[config.mk]
export PLATFORM = ihp-sg13g2
export DESIGN_NAME = mux_rr_scheduler
export DESIGN_NICKNAME = d
export VERILOG_FILES = /design/src/rtl/mux_rr_scheduler.sv
export SDC_FILE = /design/constraint.sdc
export NUM_CORES = 1
export LEC_CHECK = 0
export BUFFER_PORTS_ARGS = -buffer_cell sg13g2_buf_2
export CAP_MARGIN = 30
export CORE_AREA = 20 20 83 86
export CTS_CLUSTER_DIAMETER = 30
export DETAILED_ROUTE_END_ITERATION = 6
export DIE_AREA = 0 0 103 106
export PLACE_DENSITY_LB_ADDON = 0.08
export SLEW_MARGIN = 20
export SYNTH_ARGS = -nofsm -noshare
export SYNTH_HDL_FRONTEND = slang
export SYNTH_SLANG_ARGS = --single-unit
export TNS_END_PERCENT = 50
[constraint.sdc]
create_clock -name clk -period 1.3 [get_ports clk]
set_input_delay 0.26 -clock clk [delete_from_list [all_inputs] [get_ports clk]]
set_output_delay 0.26 -clock clk [all_outputs]
set_load 0.01 [all_outputs]
[src/rtl/mux_rr_scheduler.sv]
// mux_rr_scheduler
// Round-robin scheduler in front of the 3:1 select mux. It arbitrates three
// requesters and holds each grant for a burst of up to HOLD_MAX beats. The
// owner's data is presented through a registered valid/ready output stage.
//
// Ports:
//   clk, rst_n           clock, asynchronous active-low reset
//   ip1..ip3  [WIDTH]    requester data, valid while the matching req is high
//   req1..req3           requester wants the mux
//   gnt1..gnt3           one-hot registered grant
//   sel1..sel3           one-hot mux select, identical to gnt1..gnt3
//   mux_op    [WIDTH]    registered selected data
//   op_valid             mux_op holds a beat not yet taken downstream
//   op_ready             downstream accepts the beat when op_valid is high
module mux_rr_scheduler #(
    parameter int WIDTH    = 4,
    parameter int HOLD_MAX = 4
) (
    input  logic             clk,
    input  logic             rst_n,
    input  logic [WIDTH-1:0] ip1,
    input  logic [WIDTH-1:0] ip2,
    input  logic [WIDTH-1:0] ip3,
    input  logic             req1,
    input  logic             req2,
    input  logic             req3,
    output logic             gnt1,
    output logic             gnt2,
    output logic             gnt3,
    output logic             sel1,
    output logic             sel2,
    output logic             sel3,
    output logic [WIDTH-1:0] mux_op,
    output logic             op_valid,
    input  logic             op_ready
);

    localparam logic [0:0] ST_IDLE = 1'b0;
    localparam logic [0:0] ST_OWN  = 1'b1;

    localparam logic [3:0] HOLD_LIMIT = 4'(HOLD_MAX);

    logic [0:0]       state;
    logic [2:0]       gnt;
    logic [1:0]       last;
    logic [3:0]       beats;
    logic [2:0]       req_vec;
    logic             owner_req;
    logic [WIDTH-1:0] owner_data;
    logic             capture;
    logic             last_beat;
    logic [2:0]       win_gnt;
    logic [1:0]       win_idx;

    assign req_vec   = {req3, req2, req1};
    assign owner_req = |(gnt & req_vec);

    // A beat is taken from the owner only when the output register is empty
    // or is being drained on this same edge. A dropped req always wins over
    // a pending capture.
    assign capture   = (state == ST_OWN) && owner_req && (!op_valid || op_ready);
    assign last_beat = capture && (beats == HOLD_LIMIT - 4'd1);

    // Data of the current owner; the grant is one-hot, so a plain priority
    // chain is enough to steer it.
    always_comb begin
        owner_data = '0;
        if (gnt[0]) begin
            owner_data = ip1;
        end else if (gnt[1]) begin
            owner_data = ip2;
        end else if (gnt[2]) begin
            owner_data = ip3;
        end
    end

    // Rotating search for the next owner. It starts just after the previous
    // winner, so the requester served last has the lowest priority.
    always_comb begin
        win_gnt = 3'b000;
        win_idx = last;
        case (last)
            2'd1: begin
                if (req2)      begin win_gnt = 3'b010; win_idx = 2'd2; end
                else if (req3) begin win_gnt = 3'b100; win_idx = 2'd3; end
                else if (req1) begin win_gnt = 3'b001; win_idx = 2'd1; end
            end
            2'd2: begin
                if (req3)      begin win_gnt = 3'b100; win_idx = 2'd3; end
                else if (req1) begin win_gnt = 3'b001; win_idx = 2'd1; end
                else if (req2) begin win_gnt = 3'b010; win_idx = 2'd2; end
            end
            default: begin
                if (req1)      begin win_gnt = 3'b001; win_idx = 2'd1; end
                else if (req2) begin win_gnt = 3'b010; win_idx = 2'd2; end
                else if (req3) begin win_gnt = 3'b100; win_idx = 2'd3; end
            end
        endcase
    end

    // Grant FSM, burst counter and output register.
    // IDLE only arbitrates, which creates the one-cycle bubble between owners.
    // In OWN the stage either captures, holds on a stall, or releases the grant.
    always_ff @(posedge clk or negedge rst_n) begin
        if (!rst_n) begin
            state    <= ST_IDLE;
            gnt      <= 3'b000;
            last     <= 2'd3;
            beats    <= 4'd0;
            mux_op   <= '0;
            op_valid <= 1'b0;
        end else if (state == ST_IDLE) begin
            if (op_valid && op_ready) begin
                op_valid <= 1'b0;
            end
            if (|req_vec) begin
                state <= ST_OWN;
                gnt   <= win_gnt;
                last  <= win_idx;
            end
        end else begin
            if (!owner_req) begin
                state <= ST_IDLE;
                gnt   <= 3'b000;
                beats <= 4'd0;
                if (op_valid && op_ready) begin
                    op_valid <= 1'b0;
                end
            end else if (capture) begin
                mux_op   <= owner_data;
                op_valid <= 1'b1;
                if (last_beat) begin
                    state <= ST_IDLE;
                    gnt   <= 3'b000;
                    beats <= 4'd0;
                end else begin
                    beats <= beats + 4'd1;
                end
            end
        end
    end

    assign gnt1 = gnt[0];
    assign gnt2 = gnt[1];
    assign gnt3 = gnt[2];
    assign sel1 = gnt[0];
    assign sel2 = gnt[1];
    assign sel3 = gnt[2];

endmodule

=== Yosys cells after proc, flatten, opt, wreduce, memory -nomap -nowiden ===
Cells that the tools add are included.
Widths: inputs -> output; s select.

* Input port bits: 18
* Logic and storage cells: 69
* Output and inout port bits: 11
* Register bits: 15

* Bitwise logic cells: 2
* Eq/ne operators: 6
* Add/subtract/negate cells: 1
* Reductions and logical operators: 14
* Muxes and demuxes: 40

{| class="wikitable"
|+ Operators by type and width
! operator !! count
|-
| $mux 3 || 11
|-
| $mux 4 || 6
|-
| $mux 2 || 11
|-
| $mux 1 || 10
|-
| $reduce_and 3->1 || 3
|-
| $ne 3x2->1 const B || 2
|-
| $pmux 3 s2 || 1
|-
| $reduce_or 3->1 || 2
|-
| $add 4x1->4 const B || 1
|-
| $eq 4x2->1 const B || 1
|-
| $logic_and 1x1->1 || 4
|-
| $pmux 2 s2 || 1
|-
| $and 3x3->3 || 1
|-
| $reduce_bool 3->1 || 1
|-
| $eq 2x1->1 const B || 1
|-
| $eq 2x2->1 const B || 1
|-
| $ne 2x1->1 const B || 1
|-
| $reduce_and 2->1 || 1
|-
| $reduce_bool 2->1 || 1
|-
| $logic_not 1->1 || 1
|-
| $logic_or 1x1->1 || 1
|-
| $not 1->1 || 1
|}

=== Depth between registers and ports, before layout ===
* Depth after elaboration: 9
* Depth in mapped cells: 6
* Depth with buffers taken out: 4

=== Worst setup path after synthesis ===
OpenSTA, ideal clock, no wires.

* Path kind: register to register
* Start point: reg gnt[0]
* End point: reg mux_op[0]
* Path buffers: 2
* Period minus slack after synthesis: 1,034 ps
* Setup time: 123 ps
* Arrival time: 911 ps
* Required time: 1,177 ps
* Cell stages (with the launch flop): 6
* Path slack: 266 ps
* Path through: dfrbpq_1 buf_16 a22oi_1 a221oi_1 buf_4 mux2_2

* Cells in the longest elaborated chain, start to end: 5
* Elaborated cells on any way between the ends: 6
* Those cells by class: 1 x mux; 1 x bitwise; 4 x reduce/logical

{| class="wikitable"
|+ Ends and longest elaborated chain
! element !! RTL line !! source
|-
| start, declared || 44 || <nowiki>logic [2:0] gnt;</nowiki>
|-
| start signal, assigned || 118 || <nowiki>gnt <= win_gnt;</nowiki>
|-
| $and 3x3->3 || 56 || <nowiki>assign owner_req = |(gnt & req_vec);</nowiki>
|-
| $reduce_or 3->1 || 56 ||
|-
| $logic_and 1x1->1 (2 in a row) || 61 || <nowiki>assign capture = (state == ST_OWN) && owner_req && (!op_valid || op_ready);</nowiki>
|-
| $reduce_and 3->1 (no line) || -- ||
|-
| end signal, assigned || 130 || <nowiki>mux_op <= owner_data;</nowiki>
|-
| end, declared || 33 || <nowiki>output logic [WIDTH-1:0] mux_op,</nowiki>
|}

Several ways; a longest one is shown, not always the timed one.
A chain may end at the register's enable or synchronous reset.

=== Worst setup path in the final report ===
* Start point: reg gnt[0]
* End point: reg mux_op[2]

Same word-level chain as after synthesis.

==> results.md <==
- Synth top area cells: dfrbpq_1 46%, o21ai_1 9.0%, mux2_2 6.2%, a22oi_1 5.4%, nand2_1 4.0%
- Crit path capture type: register
- Final Hold Violating Endpoints: 0
- Yosys top cell by area: dfrbpq_1
- DRT Pass-1 Iters: 4
- Max-fanout violation count: 0
- Via density: 5.919
- Commonest cells after routing, fill and taps aside: 33 x buf_2, 16 x o21ai_1, 15 x dfrbpq_1
- Die Wd: 103 µm
- Startpoint types: register
- Outcome: finished, final reports clean
- Syn Std Cell Area: 0.001615 mm²
- DPL Wire Length: 2516 µm
- Clk buf depth: 2
- Required time of the critical path: 1370 ps
- Root Driver: buf_2
- Sequential element share of the synthesized area: 0.4551
- Worst Path Max Fanout: 7
- XOR/XNOR share of the synthesized area: 0.008990
- Wirelength, routed: 3182 µm
- Mux cell area share after synthesis: 0.07305
- Class of the worst hold path: in -> reg
- Placed Instances: 130
- Hold_buf cts: 0
- Iter 0 DRT Violations: 32
- Final setup viols: 0
- Resized cells post-CTS: 0
- GRT Total Usage: 0.04412
- Initial Util: 0.4279
- DRT Metal2 WL: 1463 µm
- Die Area: 0.01092 mm²
- Largest family of logic cells by synthesized area: compound AO/OA/AOI/OAI gates
- Clk sink count: 15
- Unrepaired setup endpoints after global routing: no
- Net total in the final layout: 155
- H-tree depth: 2
- Fmax: 948.1 MHz
- Synth Register Bits: 15
- Post-synthesis compound-gate area fraction: 0.2043
- DRC viols: 0
- Core Area: 0.003774 mm²
- Worst skew pair latency: 180 ps
- Antenna violations before repair: 0
- Crit path max-delay cell type: dfrbpq_1
- Setup Buffers After CTS: 0
- Crit path kind: reg -> reg
- Vias post-DR: 805
- Final Non-Filler Cells: 136
- CTS tree: built
- Clock transition at path regs: 50 ps
- Synth Instances: 102
- Syn. warnings: 1
- Worst Path Arrival: 1120 ps
- Library cells used by synthesis: 22
- DRT antenna net count: 0
- First-pass GRT wire length: 5176 µm
- CP max stage delay: 230 ps
- Simple-gate share of the synthesized area: 0.1674
- Fin Clk Skew: 5.847 ps
- Worst vdd ir: 4.690 mV
- Leak Pwr: 0.1266 µW
- Gpl congestion: 0.5421
- Die height: 106 µm
- Min Tclk post-route: 1055 ps
- IO Count: 29
- Pwr dens: 936.4 mW/mm²
- Inserted Clock Buffers: 5
- Number of global-route vias before repair: 861
- Period utilization: 0.8113
- Fraction of layout cells with a size suffix above 1: 0.2794
- Most common library cell in the layout ignoring fill and taps: buf_2
- Slew Limit Fails: 0
- Worst slew pin tran: 232.5 ps
- Avg Synthesized Cell Area: 15.83 µm²
- N_diodes: 0
- Row count: 16
- Largest net degree at the start of global routing: 9
- Synthesis-to-finish area growth: 15.62%
- PortBufs: 28
- DR WL Metal3: 1672 µm
- Grt ovf: 0
- Post-route setup TNS: 0 ps
- Relative slew margins: 0.9073
- WL/cell: 23.40 µm
- Cell Chain, Critical Path: a22oi_1 -> a221oi_1 -> buf_1 -> mux2_2
- Post-synth top area share: 0.4551
- TAP cells: 0
- Total of max-cap violations: 0
- Routed Metal4 length: 35 µm
- Mapped Nets: 120
-- worst max-delay path: cells and delay by family, from the launching register on --
kind | cells | cell delay [ps]
multiplexers | 1 | 210
flip-flops | 1 | 230
AO/OA/AOI/OAI | 2 | 310
buffers and inverters | 1 | 190
-- path summary, 6_finish.rpt --
check | from | to | slack [ps] | depth (start not counted)
setup / recovery | gnt[0]$_DFFE_PN0P_ | mux_op[2]$_DFFE_PN0P_ | 250 | 4
hold / removal | req1 | gnt[0]$_DFFE_PN0P_ | 300 | 3
setup reg to reg | gnt[0]$_DFFE_PN0P_ | mux_op[2]$_DFFE_PN0P_ | 250 | 4
hold reg to reg | last[0]$_DFFE_PN1P_ | last[0]$_DFFE_PN1P_ | 310 | 2
max in group asynchronous | rst_n | mux_op[3]$_DFFE_PN0P_ | 670 | 2
min in group asynchronous | rst_n | last[0]$_DFFE_PN1P_ | 320 | 1
-- synthesized netlist by cell type --
library cell and count:
o21ai_1 16, xnor2_1 1, mux2_2 5, nand2b_1 5, a21o_1 3, nand3_1 2
nand4_1 2, a22oi_1 8, buf_16 1, nor2b_1 3, buf_4 2, nor3_1 3
mux2_1 1, or2_1 1, and2_1 3, dfrbpq_1 15, a21oi_1 5, nand2_1 9
nor2_1 4, buf_1 4, a221oi_1 1, inv_1 8
-- cells by family (layout without fill, tap and decap cells) --
logic type | after synthesis | count (layout)
AOI/OAI and AO/OA | 33 | 33
xor gates and xnor gates | 1 | 1
buffers and inverters | 15 | 49
DFF | 15 | 15
muxes | 6 | 6
and+or+nand+nor | 32 | 32
-- through the flow --
stage	setup WS, ps	hold slack [ps]	utilization	power [µW]	cell area (µm²)
5_1_grt	131.3	306.7	0.4947	1865	1867
3_3_place_gp	155.1	286.7	0.4813	1574	1816
6_report	245.3	297.3	0.4947	1748	1867
4_1_cts	231.6	294.0	0.4947	1763	1867
3_5_place_dp	108.6	291.9	0.4813	1579	1816
2_1_floorplan	265.9	298.5	-	1425	1615
-- registers in the layout (all words and copies together) (netlist names) --
| register | count |
|---|---|
| gnt | 3 |
| last | 2 |
| mux_op | 4 |
| state | 1 |
| op_valid | 1 |
| beats | 4 |
-- cell type report --
class	count	area, µm²
Timing Repair Buffer	35	304.8
Multi-Input combinational cell	72	733.0
Fill cell	232	1907
Inverter	8	43.55
Clock inverter	1	5.443
Sequential cell	15	734.8
Clock buffer	5	45.36
-- report_power, final --
group	internal, µW	total [µW]	switching, µW
Combinational	290	622	332
Clock	78.3	184	105
Sequential	863	943	79.6
-- per-layer routing --
layer	vias to the layer above	global-route usage	part of all wire
Metal1	431	-	-
Metal2	361	0.1016	0.46
Metal3	11	0.07801	0.53
Metal4	2	0	0.011
Metal5	-	0	0.0031
No activity file was read; power rests on OpenSTA's default activity.
